===== src/rtl/wb_port_arbiter_if.sv =====
// wb_port_arbiter_if: pipeline writeback, long-latency result and register-file write port bundle.
interface wb_port_arbiter_if;
    logic        p_valid;
    logic [4:0]  p_rd;
    logic [31:0] p_data;
    logic        s_valid;
    logic        s_ready;
    logic [4:0]  s_rd;
    logic [31:0] s_data;
    logic        rf_we;
    logic [4:0]  rf_waddr;
    logic [31:0] rf_wdata;
    logic        pipe_stall;
    logic        busy;
    modport master(
        output p_valid, p_rd, p_data, s_valid, s_rd, s_data,
        input  s_ready, rf_we, rf_waddr, rf_wdata, pipe_stall, busy
    );
    modport slave(
        input  p_valid, p_rd, p_data, s_valid, s_rd, s_data,
        output s_ready, rf_we, rf_waddr, rf_wdata, pipe_stall, busy
    );
endinterface


===== src/rtl/wb_port_arbiter.sv =====
// wb_port_arbiter: shares the register-file write port between pipeline writeback and a long-latency FIFO.
// Optional same-cycle bypass of an empty FIFO when WBARB_BYPASS_EN is defined.
module wb_port_arbiter #(
    parameter int DEPTH        = 2,
    parameter int STARVE_LIMIT = 8,
    parameter int CNT_W        = 4
) (
    input logic             clk,
    input logic             reset,
    wb_port_arbiter_if.slave bus
);
    localparam int AW = $clog2(DEPTH);
    typedef enum logic {NORMAL, FORCE} state_t;
    state_t           state;
    logic [CNT_W-1:0] cnt;
    logic             stall;
    logic [4:0]       q_rd   [DEPTH];
    logic [31:0]      q_data [DEPTH];
    logic [DEPTH-1:0] q_dead;
    logic [AW:0]      wptr, rptr;
    logic [AW-1:0]    head;
    logic             empty, full, p_grant, pop, push, byp;
    assign head    = rptr[AW-1:0];
    assign empty   = wptr == rptr;
    assign full    = (wptr[AW] != rptr[AW]) && (wptr[AW-1:0] == rptr[AW-1:0]);
    assign p_grant = bus.p_valid && bus.p_rd != 5'd0;
    assign pop     = !p_grant && !empty;
`ifdef WBARB_BYPASS_EN
    assign byp     = empty && !p_grant && bus.s_valid;
`else
    assign byp     = 1'b0;
`endif
    assign bus.s_ready    = !full || pop;
    assign push           = bus.s_valid && bus.s_ready && !byp;
    assign bus.busy       = !empty;
    assign bus.pipe_stall = stall;
    // Dead or x0 entries still pop, they just never reach the register file.
    always_comb begin
        bus.rf_we    = p_grant || (pop && !q_dead[head] && q_rd[head] != 5'd0) || (byp && bus.s_rd != 5'd0);
        bus.rf_waddr = p_grant ? bus.p_rd : pop ? q_rd[head] : bus.s_rd;
        bus.rf_wdata = p_grant ? bus.p_data : pop ? q_data[head] : bus.s_data;
    end
    always_ff @(posedge clk) begin
        if (push) begin
            q_rd[wptr[AW-1:0]]   <= bus.s_rd;
            q_data[wptr[AW-1:0]] <= bus.s_data;
        end
    end
    // A newer pipeline write kills matching buffered results; the entry pushed this cycle is newer still.
    always_ff @(posedge clk or posedge reset) begin
        if (reset) begin
            wptr   <= '0;
            rptr   <= '0;
            q_dead <= '0;
        end else begin
            for (int i = 0; i < DEPTH; i++)
                if (p_grant && q_rd[i] == bus.p_rd) q_dead[i] <= 1'b1;
            if (push) begin
                q_dead[wptr[AW-1:0]] <= 1'b0;
                wptr                 <= wptr + (AW+1)'(1);
            end
            if (pop) rptr <= rptr + (AW+1)'(1);
        end
    end
    always_ff @(posedge clk or posedge reset) begin
        if (reset) begin
            state <= NORMAL;
            cnt   <= '0;
            stall <= 1'b0;
        end else if (state == FORCE) begin
            state <= NORMAL;
            cnt   <= '0;
            stall <= 1'b0;
        end else if (empty || pop) begin
            cnt <= '0;
        end else if (cnt == CNT_W'(STARVE_LIMIT - 1)) begin
            state <= FORCE;
            cnt   <= '0;
            stall <= 1'b1;
        end else begin
            cnt <= cnt + CNT_W'(1);
        end
    end
endmodule


===== src/flat_wrapper.sv =====
// flat-port wrapper written by rule: the top's interface ports become plain ports
module wb_port_arbiter_flat 
#(
    parameter int DEPTH        = 2,
    parameter int STARVE_LIMIT = 8,
    parameter int CNT_W        = 4
)
  (clk, reset, bus_p_valid, bus_p_rd, bus_p_data, bus_s_valid, bus_s_rd, bus_s_data, bus_s_ready, bus_rf_we, bus_rf_waddr, bus_rf_wdata, bus_pipe_stall, bus_busy);
  wb_port_arbiter_if bus_i ();
  input logic clk;
  input logic reset;
  input wire logic [$bits(bus_i.p_valid)-1:0] bus_p_valid;
  input wire logic [$bits(bus_i.p_rd)-1:0] bus_p_rd;
  input wire logic [$bits(bus_i.p_data)-1:0] bus_p_data;
  input wire logic [$bits(bus_i.s_valid)-1:0] bus_s_valid;
  input wire logic [$bits(bus_i.s_rd)-1:0] bus_s_rd;
  input wire logic [$bits(bus_i.s_data)-1:0] bus_s_data;
  output wire logic [$bits(bus_i.s_ready)-1:0] bus_s_ready;
  output wire logic [$bits(bus_i.rf_we)-1:0] bus_rf_we;
  output wire logic [$bits(bus_i.rf_waddr)-1:0] bus_rf_waddr;
  output wire logic [$bits(bus_i.rf_wdata)-1:0] bus_rf_wdata;
  output wire logic [$bits(bus_i.pipe_stall)-1:0] bus_pipe_stall;
  output wire logic [$bits(bus_i.busy)-1:0] bus_busy;
  assign bus_i.p_valid = bus_p_valid;
  assign bus_i.p_rd = bus_p_rd;
  assign bus_i.p_data = bus_p_data;
  assign bus_i.s_valid = bus_s_valid;
  assign bus_i.s_rd = bus_s_rd;
  assign bus_i.s_data = bus_s_data;
  assign bus_s_ready = bus_i.s_ready;
  assign bus_rf_we = bus_i.rf_we;
  assign bus_rf_waddr = bus_i.rf_waddr;
  assign bus_rf_wdata = bus_i.rf_wdata;
  assign bus_pipe_stall = bus_i.pipe_stall;
  assign bus_busy = bus_i.busy;
  wb_port_arbiter #(.DEPTH(DEPTH), .STARVE_LIMIT(STARVE_LIMIT), .CNT_W(CNT_W)) u_core (.clk(clk), .reset(reset), .bus(bus_i));
endmodule

===== config.mk =====
export PLATFORM = ihp-sg13g2
export DESIGN_NAME = wb_port_arbiter_flat
export DESIGN_NICKNAME = d
export VERILOG_FILES = /design/src/rtl/wb_port_arbiter_if.sv /design/src/rtl/wb_port_arbiter.sv /design/src/flat_wrapper.sv
export SDC_FILE = /design/constraint.sdc
export NUM_CORES = 1
export LEC_CHECK = 0
export BUFFER_PORTS_ARGS = -buffer_cell sg13g2_buf_4
export CORE_MARGIN = 25
export CORE_UTILIZATION = 55
export CTS_CLUSTER_DIAMETER = 100
export DETAILED_ROUTE_END_ITERATION = 8
export PLACE_DENSITY = 0.82
export SYNTH_ARGS = -nofsm -noshare
export SYNTH_HDL_FRONTEND = slang
export SYNTH_SLANG_ARGS = --single-unit

===== constraint.sdc =====
create_clock -name clk -period 2.4 [get_ports clk]
set_clock_uncertainty 0.1 [all_clocks]
set_input_delay 0.12 -clock clk [delete_from_list [all_inputs] [get_ports clk]]
set_output_delay 0.12 -clock clk [all_outputs]
set_load 0.02 [all_outputs]

## Yosys cells after proc, flatten, opt, wreduce, memory -nomap -nowiden

Memory sizes are Yosys's and may differ from the RTL's.
Index checks and enable logic that the tools add are counted.
W data, S select, Z words.

| operators by class | value |
|---|---|
| muxes and demuxes | 22 |
| $add $sub $neg | 3 |
| bitwise logic cells | 2 |
| reduce and logical (&&, ||, !) cells | 20 |
| equal/unequal tests | 7 |
| magnitude comparators | 3 |

Operators by type and width:

| operator | count |
|---|---|
| $mux W32 | 2 |
| $mux W1 | 13 |
| $mux W4 | 3 |
| $eq A5 B5 Y1 | 2 |
| $mux W5 | 2 |
| $reduce_bool A5 Y1 | 2 |
| $logic_and A1 B1 Y1 | 9 |
| $add A2 B1 Y2 const B | 2 |
| $add A4 B1 Y4 const B | 1 |
| $eq A4 B3 Y1 const B | 1 |
| $logic_not A1 Y1 | 4 |
| $lt A1 B2 Y1 const B | 2 |
| $logic_or A1 B1 Y1 | 3 |
| $and A2 B2 Y2 | 1 |
| $eq A2 B2 Y1 | 1 |
| $mux W2 | 1 |
| $ne A2 B1 Y1 const B | 1 |
| $not A2 Y2 | 1 |
| $reduce_and A2 Y1 | 1 |
| $reduce_bool A2 Y1 | 1 |
| $demux W1 S1 | 1 |
| $eq A1 B1 Y1 | 1 |
| $ge A1 B1 Y1 const B | 1 |
| $ne A1 B1 Y1 | 1 |

| word-level totals | value |
|---|---|
| RAM bits | 74 |
| register bits | 12 |
| bits of input ports | 78 |
| memories | 2 |
| output and inout bits | 41 |
| logic and storage cells | 65 |

Memories:

| memory | words | bits a word | rd ports | clocked after memory_dff | wr ports | RTL line | source |
|---|---|---|---|---|---|---|---|
| u_core.q_data | 2 | 32 | 1 | 0 | 1 | wb_port_arbiter.sv:18 | `logic [31:0] q_data [DEPTH];` |
| u_core.q_rd | 2 | 5 | 3 | 0 | 1 | wb_port_arbiter.sv:17 | `logic [4:0] q_rd [DEPTH];` |

## Longest topological paths before layout

Gate-level depths: netlist of run 1.

| logic depth | value |
|---|---|
| word-level depth | 8 |
| depth in mapped cells | 8 |
| gate-level depth less buffers | 5 |

## Worst setup path before layout of run 1

No wires, ideal clock.

| path | value |
|---|---|
| path kind | register to output |
| start | register u_core.rptr[0] |
| end | output port bus_rf_wdata[25] |
| path buffers | 3 |
| cell stages (with the launch flop) | 9 |
| arrival | 996 ps |
| path slack | 1184 ps |
| required time | 2180 ps |
| cell sequence | dfrbpq_1 > buf_8 > xnor2_1 > and2_1 > buf_2 > inv_4 > buf_8 > mux2_1 > mux2_1 |

| between the ends | value |
|---|---|
| cells in the longest elaborated chain, start to end | 5 |
| elaborated cells between the ends (all ways) | 6 |
| classes of those cells | eq/ne: 1; mux: 2; reduce/logical: 2; memory: 1 |

Ends and longest elaborated chain:

| what | RTL line | source |
|---|---|---|
| start, declared | wb_port_arbiter.sv:20 | `logic [AW:0] wptr, rptr;` |
| start signal, assigned | wb_port_arbiter.sv:62 | `if (pop) rptr <= rptr + (AW+1)'(1);` |
| $eq A2 B2 Y1 | wb_port_arbiter.sv:24 | `assign empty = wptr == rptr;` |
| $logic_not A1 Y1 | n/a |  |
| via bus_busy | flat_wrapper.sv:23 | `output wire logic [$bits(bus_i.busy)-1:0] bus_busy;` |
| $logic_and A1 B1 Y1 | wb_port_arbiter.sv:27 | `assign pop = !p_grant && !empty;` |
| $mux W32 (2 in series) | wb_port_arbiter.sv:41 | `bus.rf_wdata = p_grant ? bus.p_data : pop ? q_data[head] : bus.s_data;` |
| end, declared | flat_wrapper.sv:21 | `output wire logic [$bits(bus_i.rf_wdata)-1:0] bus_rf_wdata;` |

The timed path passes the listed nets, and every way through them passes these cells.

## Worst setup path after layout of run 1

| path | value |
|---|---|
| start | input port bus_p_rd[4] |
| end | output port bus_rf_wdata[24] |

| between the ends | value |
|---|---|
| cells in the longest elaborated chain, start to end | 6 |

Ends and longest elaborated chain:

| what | RTL line | source |
|---|---|---|
| start, declared | flat_wrapper.sv:13 | `input wire logic [$bits(bus_i.p_rd)-1:0] bus_p_rd;` |
| $reduce_bool A5 Y1 (*) | wb_port_arbiter.sv:26 | `assign p_grant = bus.p_valid && bus.p_rd != 5'd0;` |
| $logic_and A1 B1 Y1 (*) | wb_port_arbiter.sv:26 |  |
| $logic_not A1 Y1 | wb_port_arbiter.sv:27 |  |
| $logic_and A1 B1 Y1 | wb_port_arbiter.sv:27 |  |
| $mux W32 | wb_port_arbiter.sv:41 |  |
| $mux W32 (*) | wb_port_arbiter.sv:41 |  |

Mark *: on every way between the ends. The rest lies on a longest branch, timed or not.

==> results of run 1 <==
-- through the flow --
stage | worst slack (ns) | utilization, % | power (mW) | cell area [um2] | std cells
2_1_floorplan | 1.18 | - | 5.65 | 9260 | 439
3_3_place_gp | 0.727 | 71.1 | 6.36 | 10800 | 566
3_5_place_dp | 0.622 | 71.1 | 6.43 | 10800 | 566
4_1_cts | 0.365 | 78.7 | 7.38 | 11900 | 636
5_1_grt | 0.225 | 78.7 | 7.72 | 11900 | 636
6_report | 0.372 | 78.7 | 7.33 | 11900 | 636
-- kinds of logic after synthesis --
logic type      share of synthesized area [%]
other cells                            0.0831
flops                                    48.3
mux                                      38.0
buf+inv                                  5.65
simple gates                             3.39
xor+xnor                                 2.83
compound gates                           1.77
-- final cells by class --
| class | count | area (um2) |
|---|---|---|
| clock buffer | 17 | 392 |
| clock inverter | 10 | 54.4 |
| fill | 559 | 3230 |
| inverter | 9 | 54.4 |
| multi-input combinational | 246 | 4020 |
| sequential | 86 | 4210 |
| tie | 74 | 537 |
| timing repair buffer | 194 | 2660 |
-- worst min-delay path, cell delays in order --
cell     delay [ns]
buf_4          0.07
xor2_1         0.08
nor3_1         0.04
nand4_1        0.05
a21oi_1        0.06
-- layer usage --
| layer | vias up | global-route usage, % |
|---|---|---|
| Metal2 | 1491 | 19.9 |
| Metal4 | 0 | 0.187 |
| Metal3 | 33 | 10.9 |
| Metal5 | - | 0 |
| Metal1 | 1839 | - |
-- flip-flops by register name, indices dropped and copies added (netlist names) --
signal and flops:
u_core.bus.pipe_stall 1, u_core.cnt 4, u_core.q_data 64, u_core.q_dead 2
u_core.q_rd 10, u_core.rptr 2, u_core.state 1, u_core.wptr 2
-- cells in the mapped netlist --
cell,n,share of area [%]
mux2_1,183,38
dfrbpq_1,86,48
buf_8,10,2.7
xnor2_1,9,1.5
inv_1,8,0.50
nand2_1,8,0.67
xor2_1,8,1.3
buf_2,6,0.62
a21oi_1,5,0.52
nand2b_1,5,0.52
buf_1,4,0.33
nor3_1,4,0.42
and2_1,3,0.31
a21o_1,2,0.29
a21oi_2,2,0.33
a22oi_1,2,0.25
buf_16,2,1.0
buf_4,2,0.33
nand3_1,2,0.21
nand4_1,2,0.25
nor2_1,2,0.17
nor4_1,2,0.25
o21ai_1,2,0.21
a221oi_1,1,0.17
and3_1,1,0.15
inv_4,1,0.12
nor2b_1,1,0.10
nor4_2,1,0.25
or2_1,1,0.10
tiehi,1,0.083
-- report_power, final --
part           internal [mW]  total, mW  switching, mW
Combinational           2.00       3.29           1.28
Clock                  0.515      0.892          0.377
Sequential              2.88       3.15          0.271
-- final timing paths --
check                                      startpoint                             end  slack, ns
hold reg to reg               u_core.cnt[3]$_DFF_PP0_         u_core.cnt[3]$_DFF_PP0_       0.18
setup / recovery                          bus_p_rd[4]                bus_rf_wdata[24]       0.37
max in group asynchronous                       reset         u_core.cnt[1]$_DFF_PP0_       1.53
hold / removal                            bus_p_rd[2]      u_core.q_dead[0]$_DFF_PP0_       0.03
min in group asynchronous                       reset      u_core.q_dead[1]$_DFF_PP0_       0.38
setup reg to reg           u_core.wptr[1]$_DFFE_PP0P_  u_core.q_data[1][15]$_DFFE_PP_       0.74
-- repair_timing --
action	in CTS	in global routing
hold endpoints to repair	81	0
setup buffers	0	0
hold buffers	43	0
setup endpoints to repair	0	0
==> metrics.txt, run 1 <==
Final #Nets 706; Metal2 wire length 9920 um; final hold vios 0; total track usage 7.51%; initial antenna violation count 0; max frequency 493 MHz; WP data required 2.18 ns; crit path kind input pin to output port; most frequent cells in the layout mux2_1, buf_4, dfrbpq_1; Slew Limit Fails 0; unrepaired setup endpoints after global routing no; Well-Tap Cells 0; Period Utilization, post-route 84.5%; port buffer count 118; Final Critical Period 2.03 ns; Top delay family on crit path buffers and inverters; Worst Setup Start Kind input pin; vias 3363; largest net degree at the start of global routing 17; max-fanout violation count 1; Die X 176 um; WL Metal3 7070 um; Hold Path Stages 5; P per Cell Area 615 nW/um2; H-tree levels 4; MaxCap Viol Count 0; Finish-stage setup viols 0; Crit path largest cell delay 0.36 ns; first-pass GRT wire length 26400 um; grt ovf 0; P_leak 316 nW; I/O pin cnt 119; # rows 32; Longest Clk Path Bufs 2; worst hold path type input pin to flip-flop; DRT iter0 DRCs 138; Root Buffer buf_4; Num CTS Buffers 17; Die ar. 31000 um2; Buf/Inv on CP 5; setup tns final 0 ns; worst-margin pin slew 0.328 ns; CP Cell Sequence dlygate4sd3_1 -> buf_4 -> nor4_2 -> a21o_1 -> buf_1 -> buf_1 -> mux2_1 -> buf_4; via-per-instance ratio 5.29; vias in the first global route 3762; warning count from the yosys run 1; Max Used Layer Metal4; Layout area overhead 36.6%; post-CTS resize count 0; failing checks fanout limit; DRC Markers 0; Initial Util 57.6%; DIE HEIGHT 176 um; most common cell after layout, fill and taps aside mux2_1; Peak VDD IR 0.0102 V; syn avg cell area 23.9 um2; detailed-route wire length per cell 27.1 um; status complete, but fails checks; clock sinks 86; CORE AREA 15200 um2; Max-slew headroom 86.9%; Cells after Synth 366; Metal4 wire len 218 um; Worst path depth 8; Setup crit end kind output port; GPL Wtd Cong 0.550; Worst Reg2Reg Path Length in Cells 6; share of post-route cells with drive strength above 1 22.0%; ant diodes 0; clock slew seen by the registers of the worst setup and hold paths 0.04 ns; DRT antenna net count 0; drt pass-1 iters 4; CTS tree built; CP Max Fanout 8; library cells used by synthesis 30; register area share after synthesis 48.3%; placed wire-length estimate 13400 um; Clock Latency Late Sink 0.33 ns; Seq cells post-synth 86; WHS 0.0302 ns; WL final 17200 um; post-synthesis cell area 8730 um2; WP data arrival 1.81 ns; Slowest cell on crit path dlygate4sd3_1
Note: power is estimated with default switching activity, not from simulation.
==> inputs of run 2 (changes only) <==
- ABC_AREA: not set -> 1
- CORE_UTILIZATION: 55 -> 51
- PLACE_DENSITY: 0.82 -> 0.79
- clock period: 2.4 -> 1.71 ns (I/O delays scaled with it)
==> metrics.txt, run 2 <==
status complete, but fails checks (unchanged); failing checks fanout limit (unchanged); Num CTS Buffers 17 (unchanged); share of post-route cells with drive strength above 1 16.4% (was 22.0%); WP data arrival 1.45 ns (was 1.81 ns); most used cell, CP buf_4; Final #Nets 1033 (was 706); DRC Markers 0 (unchanged); Synth area leader dfrbpq_1 (unchanged); P per Cell Area 802 nW/um2 (was 615 nW/um2); Sw Pwr 3.56 mW (was 1.93 mW); ranking of synthesized cells by area dfrbpq_1, nand2_1, o21ai_1 (was dfrbpq_1, mux2_1, buf_8); max FFs per register 64 (unchanged); Slowest cell on crit path dfrbpq_2 (was dlygate4sd3_1); WP data required 1.52 ns (was 2.18 ns); Cells after Synth 668 (was 366); worst hold path type input pin to flip-flop (unchanged); crit path kind flip-flop to output port (was input pin to output port); MaxCap Viol Count 0 (unchanged); CTS tree built (unchanged); Die ar. 34100 um2 (was 31000 um2); post-layout util 72.3% (was 78.7%); # rows 35 (was 32); syn avg cell area 13.9 um2 (was 23.9 um2); unrepaired setup endpoints after global routing yes (was no); placed wire-length estimate 17100 um (was 13400 um); Final Non-Filler Cells 963 (was 636); ant diodes 0 (unchanged); Setup crit end kind output port (unchanged); Placed Instances 891 (was 566); library cells used by synthesis 21 (was 30); Metal2 wire length 11800 um (was 9920 um); initial antenna violation count 0 (unchanged); Top delay family on crit path buffers and inverters (unchanged); Well-Tap Cells 0 (unchanged); Seq cells post-synth 86 (unchanged); grt ovf 0 (unchanged); share of the synthesized area in the top cell type 45.5% (was 48.3%); Multi-input gate area 4360 um2 (was 4020 um2); DRT iter0 DRCs 407 (was 138); max-fanout violation count 1 (unchanged); P_leak 406 nW (was 316 nW); Longest Clk Path Bufs 2 (unchanged); clock network power share 12.1% (was 12.2%); most frequent cells in the layout nand2_1, buf_4, o21ai_1 (was mux2_1, buf_4, dfrbpq_1); vias 5537 (was 3363); Buf/Inv on CP 4 (was 5); Die X 185 um (was 176 um); register area share after synthesis 45.5% (was 48.3%); Clock Latency Late Sink 0.33 ns (about the same); max frequency 611 MHz; Reg power frac 42.1% (was 43.0%); setup tns final 0 ns (unchanged); WL Metal3 8970 um (was 7070 um); clock slew seen by the registers of the worst setup and hold paths 0.03 ns (was 0.04 ns); Slew Limit Fails 0 (unchanged); WL final 21800 um (was 17200 um); Peak VDD IR 0.0138 V (was 0.0102 V); Main synth FF type dfrbpq_1 (unchanged); CORE AREA 17700 um2 (was 15200 um2); Worst Setup Start Kind flip-flop (was input pin); most common cell after layout, fill and taps aside nand2_1 (was mux2_1); first-pass GRT wire length 34300 um (was 26400 um); H-tree levels 4 (unchanged); Layout area overhead 38.4% (was 36.6%); Finish-stage setup viols 0 (unchanged); Root Buffer buf_4 (unchanged); warning count from the yosys run 1 (unchanged); Final Critical Period 1.64 ns; GPL Wtd Cong 0.550 (about the same); Comb pwr share 45.7% (was 44.8%); Period Utilization, post-route 95.8%; vias in the first global route 5369 (was 3762); post-synthesis cell area 9260 um2 (was 8730 um2); DRT antenna net count 0 (unchanged); Crit path largest cell delay 0.22 ns (was 0.36 ns); DIE HEIGHT 185 um (was 176 um); Sw Ratio 34.7% (was 26.4%); Max-slew headroom 89.3% (was 86.9%); # fillers 821 (was 559); CP Cell Sequence xnor2_1 -> nand2_2 -> buf_4 -> buf_4 -> buf_1 -> o21ai_1 -> o21ai_1 -> buf_4 (was dlygate4sd3_1 -> buf_4 -> nor4_2 -> a21o_1 -> buf_1 -> buf_1 -> mux2_1 -> buf_4); Storage cell area 4210 um2 (about the same); Initial Util 52.2% (was 57.6%); port buffer count 118 (unchanged); worst-margin pin slew 0.269 ns (was 0.328 ns); drt pass-1 iters 5 (was 4); most numerous cell in the Yosys netlist nand2_1 (was mux2_1); CP Max Fanout 8 (unchanged); clock sinks 86 (unchanged); I/O pin cnt 119 (unchanged); most frequent cells after synthesis nand2_1, o21ai_1, dfrbpq_1, nand4_1, buf_1 (was mux2_1, dfrbpq_1, buf_8, xnor2_1); total track usage 8.63% (was 7.51%); via-per-instance ratio 5.75 (was 5.29); Metal4 wire len 1050 um (was 218 um); detailed-route wire length per cell 22.7 um (was 27.1 um); Int Pwr 6.71 mW (was 5.40 mW); final hold vios 0 (unchanged); largest net degree at the start of global routing 17 (unchanged)
run 2: cell types whose count changed after synthesis, sizes merged, moves of 7 or more:
| cell | change |
|---|---|
| o21ai | +103 |
| nor2 | +12 |
| inv | +7 |
| nor2b | +7 |
| nand2b | +29 |
| nand2 | +226 |
| mux2 | -183 |
| nand4 | +72 |
| buf | +37 |
run 2: through the flow:
| step | cell area, um2 | hold slack [ns] | total power [mW] | setup slack [ns] |
|---|---|---|---|---|
| after floorplan | 9790 | 0.0972 | 7.24 | 0.550 |
| after global placement | 11600 | 0.160 | 8.66 | 0.322 |
| after detailed placement | 11600 | 0.168 | 8.81 | 0.256 |
| after CTS | 12800 | 0.00312 | 10.2 | 0.0338 |
| after global routing | 12800 | 0.0160 | 10.9 | -0.00352 |
| final | 12800 | 0.0183 | 10.3 | 0.0720 |
run 2: cell families after synthesis:
group	count (synthesis)	synth area share, %
other	1	0.0784
flip-flops	86	45.5
AO/OA/AOI/OAI	117	11.6
buffers and inverters	77	7.37
AND/OR/NAND/NOR	372	33.1
XOR/XNOR	15	2.35
run 2: final timing paths:
check,startpoint,endpoint,slack (ns),depth (start not counted)
min in group asynchronous,reset,u_core.cnt[3]$_DFF_PP0_,0.37,3
max in group asynchronous,reset,u_core.wptr[1]$_DFFE_PP0P_,0.88,4
worst min-delay path,bus_p_rd[2],u_core.q_dead[1]$_DFF_PP0_,0.02,6
worst max-delay path,u_core.rptr[0]$_DFFE_PP0P_,bus_rf_wdata[21],0.07,8
worst min register to register,u_core.cnt[3]$_DFF_PP0_,u_core.cnt[3]$_DFF_PP0_,0.18,1
worst max register to register,u_core.rptr[0]$_DFFE_PP0P_,u_core.q_data[1][11]$_DFFE_PP_,0.10,8
run 2: tightest hold or removal path, stage by stage:
cell     delay, ns
buf_4         0.06
xnor2_1       0.07
nand3_1       0.05
nor2_1        0.04
a21oi_1       0.08
nor2b_1       0.03
run 2: power groups by stage:
stage          Sequential [mW]  Clock (mW)  Combinational [mW]
6_report                  4.33        1.25                4.70
5_1_grt                   4.39        1.34                5.18
4_1_cts                   4.33        1.27                4.60
3_5_place_dp              4.35           0                4.46
3_3_place_gp              4.33           0                4.33
2_1_floorplan             4.23           0                3.01
run 2: cell type report:
class / instances / share of cell area [%]
clock inverter: 10 / 0.425
inverter: 16 / 0.694
timing repair buffer: 256 / 24.7
multi-input combinational: 504 / 34.1
sequential: 86 / 32.9
clock buffer: 17 / 3.06
tie: 74 / 4.19
run 2: timing repair:
item	CTS	global route
hold buffers	44	0
hold endpoints to repair	84	0
gates resized for setup	6	12
setup buffers	0	1
pin swaps	0	2
setup endpoints to repair	20	29
run 2: routing by layer:
layer / share of wire (%) / up-vias / track usage, %
Metal5: 0.073 / - / 0
Metal4: 4.8 / 4 / 0.132
Metal3: 41 / 209 / 12.5
Metal2: 54 / 2510 / 23.1
Metal1: - / 2814 / -
==> inputs of run 3 (changes only) <==
- CORE_UTILIZATION: 51 -> 55
- GPL_TIMING_DRIVEN: not set -> 0
- PLACE_DENSITY: 0.79 -> 0.81
- SLEW_MARGIN: not set -> 20
- clock period: 1.71 -> 1.9 ns (I/O delays scaled with it)
==> metrics.txt, run 3 (synthesis gave the netlist of run 2 again) <==
largest net degree at the start of global routing 17 (unchanged); DRT iter0 DRCs 393 (was 407); final hold vios 0 (unchanged); Clock Latency Late Sink 0.34 ns (was 0.33 ns); max FFs per register 64 (unchanged); Top delay family on crit path buffers and inverters (unchanged); Layout area overhead 41.8% (was 38.4%); Well-Tap Cells 0 (unchanged); clock slew seen by the registers of the worst setup and hold paths 0.04 ns (was 0.03 ns); initial antenna violation count 0 (unchanged); GPL Wtd Cong 0.531 (was 0.550); CP Max Fanout 8 (unchanged); Buf/Inv on CP 6 (was 4); Die X 180 um (was 185 um); # rows 33 (was 35); share of post-route cells with drive strength above 1 17.5% (was 16.4%); MaxCap Viol Count 0 (unchanged); I/O pin cnt 119 (unchanged); Crit path largest cell delay 0.19 ns (was 0.22 ns); worst-margin pin slew 0.258 ns (was 0.269 ns); HP Start bus_p_rd[3] (was bus_p_rd[2]); vias in the first global route 5811 (was 5369); failing checks fanout limit (unchanged); WP data arrival 1.61 ns (was 1.45 ns); port buffer count 117 (was 118); P per Cell Area 747 nW/um2 (was 802 nW/um2); Sw Pwr 3.54 mW (was 3.56 mW); first-pass GRT wire length 40900 um (was 34300 um); placed wire-length estimate 20300 um (was 17100 um); detailed-route wire length per cell 26.9 um (was 22.7 um); DRT antenna net count 0 (unchanged); via-per-instance ratio 5.84 (was 5.75); Int Pwr 6.28 mW (was 6.71 mW); vias 5748 (was 5537); Final Critical Period 1.80 ns; CORE AREA 16100 um2 (was 17700 um2); CTS tree built (unchanged); Root Buffer buf_4 (unchanged); Longest Clk Path Bufs 2 (unchanged); crit path kind flip-flop to output port (unchanged); Finish-stage setup viols 0 (unchanged); P_leak 288 nW (was 406 nW); ant diodes 0 (unchanged); grt ovf 0 (unchanged); WL final 26500 um (was 21800 um); WP data required 1.70 ns (was 1.52 ns); Worst Setup Start Kind flip-flop (unchanged); DRC Markers 0 (unchanged); Slowest cell on crit path dfrbpq_1 (was dfrbpq_2); Comb pwr share 48.7% (was 45.7%); Sw Ratio 36.0% (was 34.7%); Slew Limit Fails 0 (unchanged); crit path launch u_core.rptr[0]$_DFFE_PP0P_ (unchanged); H-tree levels 4 (unchanged); most common cell after layout, fill and taps aside nand2_1 (unchanged); Peak VDD IR 0.0122 V (was 0.0138 V); worst hold path type input pin to flip-flop (unchanged); Reg power frac 39.6% (was 42.1%); Setup crit end kind output port (unchanged); Period Utilization, post-route 94.8%; status complete, but fails checks (unchanged); Final Non-Filler Cells 985 (was 963); Die ar. 32300 um2 (was 34100 um2); total track usage 11.3% (was 8.63%); most frequent cells in the layout nand2_1, buf_4, o21ai_1 (unchanged); Max-slew headroom 89.7% (was 89.3%); Num CTS Buffers 17 (unchanged); max frequency 555 MHz; Initial Util 57.5% (was 52.2%); max-fanout violation count 1 (unchanged); Placed Instances 916 (was 891); Final #Nets 1055 (was 1033); unrepaired setup endpoints after global routing no (was yes); setup tns final 0 ns (unchanged); drt pass-1 iters 5 (unchanged); R2R Path Start u_core.rptr[0]$_DFFE_PP0P_ (unchanged); DIE HEIGHT 180 um (was 185 um); clock network power share 11.7% (was 12.1%); clock sinks 86 (unchanged); CP Cell Sequence buf_8 -> xnor2_1 -> nand2_1 -> buf_2 -> buf_8 -> buf_2 -> buf_4 -> o21ai_1 -> o21ai_1 -> buf_4 (was xnor2_1 -> nand2_2 -> buf_4 -> buf_4 -> buf_1 -> o21ai_1 -> o21ai_1 -> buf_4)
==> run 3: changes by cell type in the layout (fill, tap and decap cells not counted), moves of 2 or more <==
cell,change
nand2_2,-2
dlygate4sd3_1,-2
buf_1,+6
buf_2,+4
nand2_1,+2
buf_4,+5
buf_8,+9
==> run 3: worst paths after layout <==
path                       slack (ns)  cells past startpoint                            end
max                               0.1                     10               bus_rf_wdata[15]
min in group asynchronous        0.06                      3         u_core.state$_DFF_PP0_
max in group asynchronous        1.48                      3     u_core.wptr[0]$_DFFE_PP0P_
max reg2reg                      0.13                     13    u_core.q_rd[0][3]$_DFFE_PP_
min                              0.03                      5     u_core.q_dead[0]$_DFF_PP0_
min reg2reg                      0.19                      2  u_core.q_data[1][2]$_DFFE_PP_
==> run 3: final cells by class <==
class / count / area, um2
plain buffers: 61 / 601
clock buffers: 17 / 392
clock inverters: 10 / 54.4
fillers: 679 / 2980
inverters: 16 / 87.1
multi-input cells: 504 / 4350
flip-flops and latches: 86 / 4210
tie cells: 74 / 537
repair buffers: 217 / 2890
==> run 3: repair_timing <==
item                                   4_1_cts  5_1_grt
hold buffers                                42        0
endpoints found under the hold margin       75        0
gates resized for setup                      8       17
setup endpoints to repair                   34       32
setup buffers                                0        0
pin swaps                                    0        2
==> run 3: worst min-delay path, cell delays in order <==
cell	delay [ns]
buf_4	0.07
xor2_1	0.08
nor3_1	0.05
a21oi_1	0.10
nor2b_2	0.03
==> run 3: per-stage QoR <==
step	util, %	hold WS [ns]	cell area, um2	setup WS [ns]	power, mW
final	81.5	0.0265	13100	0.0996	9.82
after global routing	81.5	0.0227	13100	0.000376	10.4
after CTS	81.0	0.00470	13100	0.0188	9.59
after detailed placement	73.9	0.167	11900	0.169	8.32
after global placement	71.3	0.158	11500	0.552	7.93
after floorplan	-	0.107	9790	0.730	6.52
==> run 3: routing by layer <==
metal   vias up  track usage, %  wire length [um]
Metal5        -               0                18
Metal4        2           0.636              1680
Metal3      246            16.4             10900
Metal2     2645            29.7             14000
Metal1     2855               -                 -
==> run 3: power groups by stage <==
stage / Combinational, mW / Clock, mW / Sequential (mW)
after floorplan: 2.71 / 0 / 3.81
after global placement: 4.06 / 0 / 3.86
after detailed placement: 4.43 / 0 / 3.90
after CTS: 4.55 / 1.16 / 3.88
after global routing: 5.22 / 1.23 / 3.94
final: 4.78 / 1.15 / 3.89
